The PDK used here is ASAP7 with modified .lib files: the timing, capacitance and power values were changed, while the .lef, .gds and wire RC files are unchanged. All results below are for the modified .lib, and differ from what the original PDK gives.

$ cat src/rtl/ram_rr_arbiter.sv
`default_nettype none
// ============================================================================
// Module   : ram_rr_arbiter
// Brief    : Two-port round-robin front end sharing one single-port RAM array.
// Revision : 1.0  initial release
// ============================================================================
module ram_rr_arbiter #(
   parameter int N = 6,
   parameter int M = 32
) (
   input  logic         clk,
   input  logic         reset,
   input  logic         req0_valid,
   output logic         req0_ready,
   input  logic         req0_we,
   input  logic [N-1:0] req0_addr,
   input  logic [M-1:0] req0_wdata,
   output logic         resp0_valid,
   output logic [M-1:0] resp0_rdata,
   input  logic         req1_valid,
   output logic         req1_ready,
   input  logic         req1_we,
   input  logic [N-1:0] req1_addr,
   input  logic [M-1:0] req1_wdata,
   output logic         resp1_valid,
   output logic [M-1:0] resp1_rdata
);

   localparam int c_DEPTH = 2 ** N;

   logic [M-1:0] r_ram [c_DEPTH];
   logic         r_last_grant;
   logic         r_resp0_valid;
   logic         r_resp1_valid;
   logic [M-1:0] r_resp0_rdata;
   logic [M-1:0] r_resp1_rdata;

   logic         w_grant0;
   logic         w_grant1;
   logic         w_ram_we;
   logic [N-1:0] w_ram_addr;
   logic [M-1:0] w_ram_din;
   logic [M-1:0] w_ram_dout;

   // On a tie the port that did not win the last handshake is served.
   always_comb begin
      w_grant0 = 1'b0;
      w_grant1 = 1'b0;
      if (req0_valid && req1_valid) begin
         w_grant0 = r_last_grant;
         w_grant1 = ~r_last_grant;
      end else begin
         w_grant0 = req0_valid;
         w_grant1 = req1_valid;
      end
   end

   always_comb begin
      w_ram_we   = 1'b0;
      w_ram_addr = req0_addr;
      w_ram_din  = req0_wdata;
      if (w_grant1) begin
         w_ram_we   = req1_we;
         w_ram_addr = req1_addr;
         w_ram_din  = req1_wdata;
      end else if (w_grant0) begin
         w_ram_we   = req0_we;
      end
   end

   // Single-port array: synchronous write, asynchronous read; never reset.
   always_ff @(posedge clk) begin
      if (w_ram_we) begin
         r_ram[w_ram_addr] <= w_ram_din;
      end
   end

   assign w_ram_dout = r_ram[w_ram_addr];

   always_ff @(posedge clk or negedge reset) begin
      if (!reset) begin
         r_last_grant  <= 1'b1;
         r_resp0_valid <= 1'b0;
         r_resp1_valid <= 1'b0;
         r_resp0_rdata <= '0;
         r_resp1_rdata <= '0;
      end else begin
         if (w_grant0) begin
            r_last_grant <= 1'b0;
         end else if (w_grant1) begin
            r_last_grant <= 1'b1;
         end
         r_resp0_valid <= w_grant0 & ~req0_we;
         r_resp1_valid <= w_grant1 & ~req1_we;
         if (w_grant0 && !req0_we) begin
            r_resp0_rdata <= w_ram_dout;
         end
         if (w_grant1 && !req1_we) begin
            r_resp1_rdata <= w_ram_dout;
         end
      end
   end

   assign req0_ready  = w_grant0;
   assign req1_ready  = w_grant1;
   assign resp0_valid = r_resp0_valid;
   assign resp1_valid = r_resp1_valid;
   assign resp0_rdata = r_resp0_rdata;
   assign resp1_rdata = r_resp1_rdata;

endmodule
`default_nettype wire

$ cat config.mk
export PLATFORM = asap7
export DESIGN_NAME = ram_rr_arbiter
export DESIGN_NICKNAME = d
export VERILOG_FILES = /design/src/rtl/ram_rr_arbiter.sv
export SDC_FILE = /design/constraint.sdc
export NUM_CORES = 2
export LEC_CHECK = 0
export ABC_AREA = 1
export BC_NLDM_LIB_FILES = /design/modified/asap7sc7p5t_AO_RVT_FF_nldm_211120.lib /design/modified/asap7sc7p5t_INVBUF_RVT_FF_nldm_220122.lib /design/modified/asap7sc7p5t_OA_RVT_FF_nldm_211120.lib /design/modified/asap7sc7p5t_SIMPLE_RVT_FF_nldm_211120.lib /design/modified/asap7sc7p5t_SEQ_RVT_FF_nldm_220123.lib
export BUFFER_PORTS_ARGS = -buffer_cell BUFx2_ASAP7_75t_R
export CORE_MARGIN = 1.2
export CORE_UTILIZATION = 43
export CORNER = BC
export CTS_CLUSTER_SIZE = 8
export DETAILED_ROUTE_END_ITERATION = 16
export PLACE_DENSITY_LB_ADDON = 0.08
export SYNTH_ARGS = -nofsm -noshare
export SYNTH_HDL_FRONTEND = slang
export SYNTH_SLANG_ARGS = --single-unit
$ cat constraint.sdc
# times in ps, capacitances in fF
create_clock -name clk -period 335 [get_ports clk]
set_clock_uncertainty 20 [all_clocks]
set_input_delay 16.75 -clock clk [delete_from_list [all_inputs] [get_ports clk]]
set_output_delay 16.75 -clock clk [all_outputs]
set_load 3 [all_outputs]
$ cat asap7_excerpts/config.mk
# Some lines of asap7/config.mk
# A value set with ?= is a default, which the design's own settings replace.
export DONT_USE_CELLS          = *x1p*_ASAP7* *xp*_ASAP7*
export DONT_USE_CELLS          += SDF* ICG*
export PLACE_DENSITY ?= 0.60
export MIN_ROUTING_LAYER       ?= M2
export MIN_CLK_ROUTING_LAYER   ?= M4
export MAX_ROUTING_LAYER       ?= M7
$ cat asap7_excerpts/tech.lef
# Some lines of asap7/lef/asap7_tech_1x_201209.lef
LAYER M2
  TYPE ROUTING ;
  DIRECTION HORIZONTAL ;
  WIDTH 0.018 ;
  PITCH 0.045 0.036 ;
END M2
LAYER M3
  TYPE ROUTING ;
  DIRECTION VERTICAL ;
  PITCH 0.036 ;
  WIDTH 0.018 ;
END M3
LAYER M4
  TYPE ROUTING ;
  DIRECTION HORIZONTAL ;
  PITCH 0.048 ;
  WIDTH 0.024 ;
END M4
LAYER M5
  TYPE ROUTING ;
  DIRECTION VERTICAL ;
  PITCH 0.048 ;
  WIDTH 0.024 ;
END M5
LAYER M6
  TYPE ROUTING ;
  DIRECTION HORIZONTAL ;
  PITCH 0.064 ;
  WIDTH 0.032 ;
END M6
LAYER M7
  TYPE ROUTING ;
  DIRECTION VERTICAL ;
  PITCH 0.064 ;
  WIDTH 0.032 ;
  TYPE ROUTING ;
  DIRECTION VERTICAL ;
END M7
# Some lines of asap7/lef/asap7sc7p5t_28_R_1x_220121a.lef
SITE asap7sc7p5t
  CLASS CORE ;
  SIZE 0.054 BY 0.270 ;
END asap7sc7p5t
$ cat asap7_excerpts/setRC.tcl
# Some lines of asap7/setRC.tcl
# kohm/um and fF/um, for estimates until the routed wires are extracted.
set_layer_rc -layer M2 -resistance 4.62311E-02 -capacitance 1.84542E-01
set_layer_rc -layer M3 -resistance 3.63251E-02 -capacitance 1.53955E-01
set_layer_rc -layer M4 -resistance 2.03083E-02 -capacitance 1.89434E-01
set_layer_rc -layer M5 -resistance 1.93005E-02 -capacitance 1.71593E-01
set_layer_rc -layer M6 -resistance 1.18619E-02 -capacitance 1.76146E-01
set_layer_rc -layer M7 -resistance 1.25311E-02 -capacitance 1.47030E-01
set_wire_rc -signal -resistance 3.23151E-02 -capacitance 1.73323E-01
set_wire_rc -clock -resistance 5.13971E-02 -capacitance 1.44549E-01
$ cat asap7_excerpts/modified/cells.lib
/* modified .lib (not the original values) */
/* An excerpt, not the whole library; the values are the modified ones that the flow read. Cells:
   for some kinds of gate, the type with the most total area after synthesis. Some cells of the
   worst setup path after synthesis are included. Some of that path's arcs have their delay table,
   with only the index points near the path's slews and loads. The other tables are samples, cut to
   their first index points. Units and nominal conditions, the same in each file, are given once.
   Other cells, attributes and tables are omitted. */
/* /design/modified/asap7sc7p5t_AO_RVT_FF_nldm_211120.lib (modified) */
library (asap7sc7p5t_AO_RVT_FF_nldm_211120) {
  delay_model : table_lookup;
  capacitive_load_unit (1,ff);
  leakage_power_unit : "1pW";
  time_unit : "1ps";
  voltage_unit : "1V";
  nom_voltage : 0.77;
  lu_table_template (delay_template_7x7_x1) {
    variable_1 : input_net_transition;
    variable_2 : total_output_net_capacitance;
  }
  power_lut_template (power_template_7x7_x1) {
    variable_1 : input_transition_time;
    variable_2 : total_output_net_capacitance;
  }
  cell (AOI21x1_ASAP7_75t_R) {
    area : 0.11664;
    leakage_power () {
      value : 126.036;
    }
    pin (Y) {
      direction : output;
      function : "(!A1 * !B) + (!A2 * !B)";
      timing () {
        related_pin : "A1";
        timing_sense : negative_unate;
        timing_type : combinational;
        cell_rise (delay_template_7x7_x1) {
          index_1 ("5, 10, 20");
          index_2 ("0.36, 0.72");
          values ( \
            "7.40049, 8.68542", \
            "8.56635, 9.9948", \
            "10.1614, 11.8062" \
          );
        }
      }
      internal_power () {
        related_pin : "B";
        when : "(!A1 * !A2)";
        rise_power (power_template_7x7_x1) {
          index_1 ("5, 10");
          index_2 ("0.36, 0.72, 1.44");
          values ( \
            "0.350784, 0.355949, 0.361316", \
            "0.344881, 0.347746, 0.3528" \
          );
        }
      }
    }
    pin (A1) {
      direction : input;
      capacitance : 1.153;
      rise_capacitance : 1.13765;
      fall_capacitance : 1.153;
    }
    pin (A2) {
      direction : input;
      capacitance : 1.01349;
      rise_capacitance : 1.01262;
      fall_capacitance : 1.01349;
    }
    pin (B) {
      direction : input;
      capacitance : 1.15471;
      rise_capacitance : 1.15471;
      fall_capacitance : 1.15239;
    }
  }
}
/* /design/modified/asap7sc7p5t_INVBUF_RVT_FF_nldm_220122.lib (modified) */
library (asap7sc7p5t_INVBUF_RVT_FF_nldm_211120) {
  lu_table_template (delay_template_7x7_x1) {
    variable_1 : input_net_transition;
    variable_2 : total_output_net_capacitance;
  }
  cell (BUFx2_ASAP7_75t_R) {
    area : 0.0729;
    leakage_power () {
      value : 122.64;
    }
    pin (Y) {
      direction : output;
      function : "A";
      timing () {
        related_pin : "A";
        timing_sense : positive_unate;
        timing_type : combinational;
        cell_rise (delay_template_7x7_x1) {
          index_1 ("10, 20");
          index_2 ("2.88, 5.76, 11.52");
          values ( \
            "23.8551, 29.7233, 40.8181", \
            "27.7423, 33.5956, 44.6888" \
          );
        }
      }
    }
    pin (A) {
      direction : input;
      capacitance : 0.536649;
      rise_capacitance : 0.536649;
      fall_capacitance : 0.536337;
    }
  }
  cell (BUFx4_ASAP7_75t_R) {
    area : 0.10206;
    pin (Y) {
      direction : output;
      function : "A";
      timing () {
        related_pin : "A";
        timing_sense : positive_unate;
        timing_type : combinational;
        cell_rise (delay_template_7x7_x1) {
          index_1 ("20, 40, 80");
          index_2 ("11.52, 23.04");
          values ( \
            "42.5278, 54.1248", \
            "50.0529, 61.643", \
            "60.4384, 72.2399" \
          );
        }
      }
    }
    pin (A) {
      direction : input;
      capacitance : 0.541228;
      rise_capacitance : 0.541228;
      fall_capacitance : 0.540785;
    }
  }
  cell (INVx1_ASAP7_75t_R) {
    area : 0.04374;
    leakage_power () {
      value : 32.9424;
    }
    pin (Y) {
      direction : output;
      function : "!A";
      timing () {
        related_pin : "A";
        timing_sense : negative_unate;
        timing_type : combinational;
        cell_fall (delay_template_7x7_x1) {
          index_1 ("20, 40");
          index_2 ("0.72, 1.44, 2.88");
          values ( \
            "10.1203, 13.8179, 19.5281", \
            "12.7174, 17.7027, 25.4242" \
          );
        }
      }
    }
    pin (A) {
      direction : input;
      capacitance : 0.519624;
      rise_capacitance : 0.519595;
      fall_capacitance : 0.519624;
    }
  }
}
/* /design/modified/asap7sc7p5t_OA_RVT_FF_nldm_211120.lib (modified) */
library (asap7sc7p5t_OA_RVT_FF_nldm_211120) {
  lu_table_template (delay_template_7x7_x1) {
    variable_1 : input_net_transition;
    variable_2 : total_output_net_capacitance;
  }
  cell (OAI21x1_ASAP7_75t_R) {
    area : 0.11664;
    leakage_power () {
      value : 108.058;
    }
    pin (Y) {
      direction : output;
      function : "(!A1 * !A2) + (!B)";
      timing () {
        related_pin : "A1";
        timing_sense : negative_unate;
        timing_type : combinational;
        cell_fall (delay_template_7x7_x1) {
          index_1 ("10, 20");
          index_2 ("0.72, 1.44, 2.88, 5.76");
          values ( \
            "7.09581, 8.94161, 12.2332, 18.5802", \
            "8.2455, 10.3432, 14.0946, 20.6613" \
          );
        }
      }
    }
    pin (A1) {
      direction : input;
      capacitance : 1.16486;
      rise_capacitance : 1.16486;
      fall_capacitance : 1.15142;
    }
    pin (A2) {
      direction : input;
      capacitance : 1.01418;
      rise_capacitance : 1.01295;
      fall_capacitance : 1.01418;
    }
    pin (B) {
      direction : input;
      capacitance : 1.29616;
      rise_capacitance : 1.29557;
      fall_capacitance : 1.29616;
    }
  }
}
/* /design/modified/asap7sc7p5t_SIMPLE_RVT_FF_nldm_211120.lib (modified) */
library (asap7sc7p5t_SIMPLE_RVT_FF_nldm_250407) {
  lu_table_template (delay_template_7x7) {
    variable_1 : input_net_transition;
    variable_2 : total_output_net_capacitance;
  }
  power_lut_template (power_template_7x7) {
    variable_1 : input_transition_time;
    variable_2 : total_output_net_capacitance;
  }
  cell (AND2x2_ASAP7_75t_R) {
    area : 0.08748;
    pin (Y) {
      direction : output;
      function : "(A * B)";
      timing () {
        related_pin : "B";
        timing_sense : positive_unate;
        timing_type : combinational;
        cell_rise (delay_template_7x7) {
          index_1 ("10, 20, 40");
          index_2 ("1.44, 2.88");
          values ( \
            "13.7664, 15.9168", \
            "16.0596, 18.209", \
            "19.092, 21.2847" \
          );
        }
      }
    }
    pin (A) {
      direction : input;
      capacitance : 0.605114;
      rise_capacitance : 0.605114;
      fall_capacitance : 0.593033;
    }
    pin (B) {
      direction : input;
      capacitance : 0.617402;
      rise_capacitance : 0.616469;
      fall_capacitance : 0.617402;
    }
  }
  cell (AND3x1_ASAP7_75t_R) {
    area : 0.08748;
    cell_leakage_power : 98.6579;
    leakage_power () {
      value : 98.6579;
    }
    pin (Y) {
      direction : output;
      function : "(A * B * C)";
    }
    pin (A) {
      direction : input;
      capacitance : 0.699055;
      rise_capacitance : 0.698092;
      fall_capacitance : 0.699055;
    }
    pin (B) {
      direction : input;
      capacitance : 0.655318;
      rise_capacitance : 0.655318;
      fall_capacitance : 0.643365;
    }
    pin (C) {
      direction : input;
      capacitance : 0.690596;
      rise_capacitance : 0.690596;
      fall_capacitance : 0.677821;
    }
  }
  cell (NAND2x1_ASAP7_75t_R) {
    area : 0.08748;
    cell_leakage_power : 107.344;
    leakage_power () {
      value : 107.344;
    }
    pin (Y) {
      direction : output;
      function : "(!A) + (!B)";
      timing () {
        related_pin : "B";
        timing_sense : negative_unate;
        timing_type : combinational;
        cell_rise (delay_template_7x7) {
          index_1 ("5, 10, 20");
          index_2 ("0.72, 1.44, 2.88, 5.76");
          values ( \
            "5.79354, 7.73024, 11.4178, 18.5652", \
            "7.2576, 9.22224, 12.9179, 20.1154", \
            "9.34297, 11.9412, 16.0563, 23.2671" \
          );
        }
      }
      internal_power () {
        related_pin : "B";
        rise_power (power_template_7x7) {
          index_1 ("5, 10");
          index_2 ("0.72, 1.44");
          values ( \
            "0.290071, 0.317141", \
            "0.264562, 0.288048" \
          );
        }
      }
    }
    pin (A) {
      direction : input;
      capacitance : 0.906343;
      rise_capacitance : 0.906343;
      fall_capacitance : 0.87806;
    }
    pin (B) {
      direction : input;
      capacitance : 0.907662;
      rise_capacitance : 0.90631;
      fall_capacitance : 0.907662;
    }
  }
  cell (TIEHIx1_ASAP7_75t_R) {
    area : 0.04374;
    cell_leakage_power : 0.882143;
    leakage_power () {
      value : 0.882143;
    }
    pin (H) {
      direction : output;
      function : "1";
    }
  }
}
/* /design/modified/asap7sc7p5t_SEQ_RVT_FF_nldm_220123.lib (modified) */
library (asap7sc7p5t_SEQ_RVT_FF_nldm_220123) {
  lu_table_template (delay_template_7x7) {
    variable_1 : input_net_transition;
    variable_2 : total_output_net_capacitance;
  }
  power_lut_template (passive_power_template_7x1) {
    variable_1 : input_transition_time;
  }
  cell (DFFASRHQNx1_ASAP7_75t_R) {
    area : 0.37908;
    pin (QN) {
      direction : output;
      function : "IQN";
      timing () {
        related_pin : "CLK";
        timing_sense : non_unate;
        timing_type : rising_edge;
        cell_rise (delay_template_7x7) {
          index_1 ("5, 10, 20");
          index_2 ("2.88, 5.76");
          values ( \
            "38.4335, 46.4662", \
            "39.7017, 47.7328", \
            "41.9491, 49.9827" \
          );
        }
      }
    }
    pin (CLK) {
      direction : input;
      capacitance : 0.437742;
      rise_capacitance : 0.437742;
      fall_capacitance : 0.437573;
    }
    pin (D) {
      direction : input;
      capacitance : 0.542383;
      rise_capacitance : 0.542383;
      fall_capacitance : 0.539845;
    }
    pin (RESETN) {
      direction : input;
      capacitance : 0.698531;
      rise_capacitance : 0.698531;
      fall_capacitance : 0.696264;
    }
    pin (SETN) {
      direction : input;
      capacitance : 1.01308;
      rise_capacitance : 1.01104;
      fall_capacitance : 1.01308;
    }
    ff (IQN,IQNN) {
      clear : "!SETN";
      clocked_on : "CLK";
      next_state : "!D";
      preset : "!RESETN";
    }
  }
  cell (DFFHQNx1_ASAP7_75t_R) {
    area : 0.2916;
    leakage_power () {
      value : 250.159;
    }
    pin (QN) {
      direction : output;
      function : "IQN";
    }
    pin (CLK) {
      direction : input;
      capacitance : 0.454149;
      rise_capacitance : 0.450181;
      fall_capacitance : 0.454149;
      internal_power () {
        when : "(!D * !QN)";
        fall_power (passive_power_template_7x1) {
          index_1 ("5, 10, 20");
          values ( \
            "1.219, 1.20916, 1.2004" \
          );
        }
      }
    }
    pin (D) {
      direction : input;
      capacitance : 0.540574;
      rise_capacitance : 0.540574;
      fall_capacitance : 0.538753;
    }
    ff (IQN,IQNN) {
      clocked_on : "CLK";
      next_state : "!D";
    }
  }
}
Results with the modified .lib:
======== The excerpt's cells in the synthesized netlist ========
instances and area
  cell              count  area (um^2)
  DFFHQNx1          2048   597.197
  AOI21x1           2080   242.611
  NAND2x1           2724   238.296
  AND3x1            2095   183.271
  OAI21x1           324    37.791
  BUFx2             499    36.377
  DFFASRHQNx1       67     25.398
  AND2x2            133    11.635
  INVx1             80     3.499
  BUFx4             7      0.714
  TIEHIx1           1      0.044
  other types (12)  1894   273.171
  total             11952  1650.004

======== Slew, load and delay along the worst setup path after synthesis ========
Ideal clock, no wire load.
launch
  path type ............................... flip-flop to flip-flop
  launch clock arrival .................... 0.0 ps
arc by arc
  cell         timing arc  transitions   slew at the input (ps)  output load (fF)  arc delay (ps)  output arrival (ps)
  DFFASRHQNx1  CLK -> QN   rise -> rise  0.0                     3.45              38.7            38.7
  INVx1        A -> Y      rise -> fall  25.5                    0.91              11.9            50.6
  NAND2x1      B -> Y      fall -> rise  14.3                    5.24              20.2            70.8
  NAND3x1      A -> Y      rise -> fall  33.6                    0.91              8.8             79.6
  NAND2x1      B -> Y      fall -> rise  13.0                    1.23              9.4             89.0
  AND2x2       B -> Y      rise -> rise  12.6                    0.64              13.2            102.2
  BUFx3        A -> Y      rise -> rise  5.3                     3.85              20.5            122.7
  BUFx2        A -> Y      rise -> rise  15.7                    7.43              35.1            157.8
  BUFx4        A -> Y      rise -> rise  35.7                    11.90             48.8            206.6
  NAND3x1      A -> Y      rise -> fall  33.6                    0.88              8.7             215.3
  NAND2x1      A -> Y      fall -> rise  12.8                    1.16              10.7            226.0
  OAI21x1      A1 -> Y     rise -> fall  12.4                    0.59              7.0             233.1
  AND2x2       A -> Y      fall -> fall  12.6                    1.71              15.3            248.4
  NAND2x2      A -> Y      fall -> rise  6.9                     2.33              8.9             257.3
  OAI21x1      A1 -> Y     rise -> fall  11.4                    1.87              10.1            267.4
  NAND2x2      B -> Y      fall -> rise  23.2                    0.54              8.2             275.6
at the end point
  data arrival time ....................... 275.6 ps
  data required time ...................... 302.7 ps
  path slack .............................. 27.0 ps

Results with the modified .lib:
==> results.cfg <==
[cts]
cts-buffers-inserted = 302
cts_tree = done
cts.sink_count = 2115
htreeDepth = 5
clk-insertion-delay-late_ps = 147
cts.reportedPaths.clkPinSlew_ps = 12
cts-root-to-sink-buffers = 4
cts-root-buf = BUFx16f

[critical_path]
cpMaxStageDelayCell = DFFASRHQNx1
critical_path.top_delay_family = simple AND/OR/NAND/NOR gates
worst-setup-path-type = reg2reg
setup.worst_path.end_class = flop
critical_path_buf_inv_count = 2
cp_cell_sequence = NAND2x2 -> NAND2x2 -> NAND2x2 -> NAND2x2 -> BUFx12f -> BUFx6f -> NAND2x1 -> NAND3x1 -> NAND2x1 -> OAI21x1 -> AND2x2 -> NAND2x2 -> OAI21x1 -> NAND2x1
timing.critical_path.required_ps = 442
cp_max_fo = 23
most_used_cell_along_the_critical_path = NAND2x2
cp_data_arrival_time_ps = 491
timing.critical_path.from_type = flop
timing.critical_path.slowest_cell_delay_ps = 44

[sta]
report.final.slew_viol_count = 0
rsz0062_at_grt = true
setup_slack_ps = -49.42
achievable-frequency_ghz = 2.601
fin_crit_sh_pct = 114.8
worst_pin_slew_ps = 146.1
hold_slack_ps = 12.77
final_period_minus_worst_setup_slack_ps = 384.4
report.final.hold_viol_count = 0
slew_headroom_pct = 54.33
setup_viol = 2106

[floorplanning]
fp.coreArea_mm2 = 0.003810
die_width_um = 64.35
initial_utilization_pct = 43.31
die-height_um = 64.35
core.rowCount = 228
num_io_pins = 150
total_die_area_mm2 = 0.004140

[route]
detail_route.drc_violations = 0
avgViaCountPerCell = 8.624
via_total_after_detailed_routing = 119300
antenna_left = 0
drtPass1Iterations = 8
wirelength_um = 51350
wl_per_cell_um = 3.712
drt_iter0_drc = 1960

[power_and_ir_drop]
power.clock.fraction_pct = 39.9
power.static_leakage_uw = 2.192
vdd_ir_drop_max_uv = 7943
internal_power_uw = 40140
combinationalPowerShare_pct = 15.2
p_per_area_mw_per_mm2 = 25930
p_seq_share_pct = 45.0
total_switching_power_uw = 9654
switching_share_pct = 19.39

[place]
io_buffer_count = 149
detailedPlace.worstSlack_ps = -56.55
place_hpwl_um = 35010
gpl.final_weighted_congestion = 0.6032
postPlaceCellArea_mm2 = 0.001721

[yosys]
synth.yosys.seq_area_share_pct = 37.73
post_synth_num_cell_types = 23
yosysWarnings = 1
postSynth.asyncResetShare_pct = 3.168
synthesis.area_per_instance_um2 = 0.1381
synth-seq-cells = 2115
synth_cells = 11950
synth_area_mm2 = 0.001650
yosys_most_used_dff = DFFHQNx1

[run_status]
run_status = finished, violations left
failed_checks = negative setup slack

[global_routing]
grt_first_pass_wirelength_um = 70810
largest_net_degree_at_the_start_of_global_routing = 56
total_congestion_overflow = 0
grt.m3_usage_pct = 30.04
grt.m2_usage_pct = 33.56
grt_use_total_pct = 14.30
grt_pass1_vias = 103000
grt_use_m4_pct = 3.529
gr-max-usage-layer = M2

[final_layout]
postLayoutCoreUtil_pct = 50.41
mostFrequentLayoutCell = NAND2x1
design.final.nets = 13180
antennaDiodeCount = 0
final_layout_size_suffix_gt1_share_pct = 20.12
post-route-cell-area_mm2 = 0.001920
layout.cells.most_common_list = 2696 x NAND2x1, 2081 x AND3x1, 2080 x AOI21x1
area_growth_syn_to_layout_pct = 16.38

[flow_run]
drv_cap = 0

[min_path]
holdCritPathClass = reg2reg
==> repair_timing <==
| action | in CTS | in global routing |
|---|---|---|
| gates resized for setup | 191 | 177 |
| pin swaps | 3 | 25 |
| endpoints found under the hold margin | 2182 | 1 |
| setup buffers | 23 | 26 |
| cloned | 26 | 29 |
| setup endpoints to repair | 2092 | 2113 |
| hold buffers | 373 | 1 |
==> state kept, by name (all words and copies together) (netlist names) <==
| name | count |
|---|---|
| r_last_grant | 1 |
| r_ram | 2048 |
| resp0_rdata | 32 |
| resp0_valid | 1 |
| resp1_rdata | 32 |
| resp1_valid | 1 |
==> final timing paths <==
| check | from | endpoint | slack [ps] | depth (start not counted) |
|---|---|---|---|---|
| max reg2reg | r_last_grant$_DFFE_PN1P_ | resp0_rdata[3]$_DFFE_PN0P_ | -49 | 14 |
| min in group asynchronous | reset | resp1_rdata[1]$_DFFE_PN0P_ | 43 | 9 |
| min | r_ram[24][5]$_DFFE_PP_ | r_ram[24][5]$_DFFE_PP_ | 13 | 1 |
| max | r_last_grant$_DFFE_PN1P_ | resp0_rdata[3]$_DFFE_PN0P_ | -49 | 14 |
| min reg2reg | r_ram[24][5]$_DFFE_PP_ | r_ram[24][5]$_DFFE_PP_ | 13 | 1 |
| max in group asynchronous | reset | r_last_grant$_DFFE_PN1P_ | 159 | 9 |
==> per-layer routing <==
layer / share of wire (%) / routed length [um]
M2: 38 / 19610
M3: 50 / 25560
M4: 9.5 / 4902
M5: 2.4 / 1255
M6: 0.0097 / 5
M7: 0.033 / 17
==> area by class of cell <==
cell class / instances / area (um2)
tap: 686 / 20.00
fill: 18410 / 1889
clock buffer: 314 / 133.4
tie: 67 / 2.931
sequential: 2115 / 622.6
inverter: 83 / 3.732
multi-input combinational: 8507 / 900.7
timing repair buffer: 2021 / 231.3
clock inverter: 39 / 5.613
==> per-stage QoR <==
stage	std cells	TNS [ps]	power, uW
floorplan	12020	0	28310
global placement	13000	-48373	29900
detailed placement	13000	-49965	29970
CTS	13780	-29122	49690
global route	13830	-59700	50640
finish	13830	-53660	49800
==> cells by family (layout without fill, tap and decap cells) <==
group | count (synthesis) | after routing | synth area share, %
buffers and inverters | 1335 | 2457 | 7.979
and+or+nand+nor | 6095 | 6101 | 37.28
other | 1 | 67 | 0.002651
AOI/OAI and AO/OA | 2406 | 2406 | 17.01
DFF | 2115 | 2115 | 37.73
==> Yosys cell counts, types with 2 or more instances <==
library cell  count  area, um2
DFFASRHQNx1      67      25.40
NAND3x1        1032      165.5
BUFx12f          44      11.55
DFFHQNx1       2048      597.2
AND3x1         2095      183.3
AND2x2          133      11.63
BUFx4f          155      18.08
AND3x2            2     0.2041
OAI21x1         324      37.79
NAND2x2         107      15.60
BUFx6f          221      32.22
NAND3x2           2     0.5832
AOI21x1        2080      242.6
BUFx2           499      36.38
BUFx5            18      2.100
BUFx4             7     0.7144
INVx1            80      3.499
INVx2             3     0.1750
BUFx3           308      26.94
NAND2x1        2724      238.3
==> power by group through the flow <==
stage | Combinational [uW] | Clock, uW | Sequential (uW)
floorplan | 5480 | 0 | 22800
global placement | 6970 | 0 | 22900
detailed placement | 7010 | 0 | 23000
CTS | 7380 | 19900 | 22400
global route | 7830 | 20300 | 22500
finish | 7560 | 19800 | 22400
Note: power is estimated with default switching activity, not from simulation.
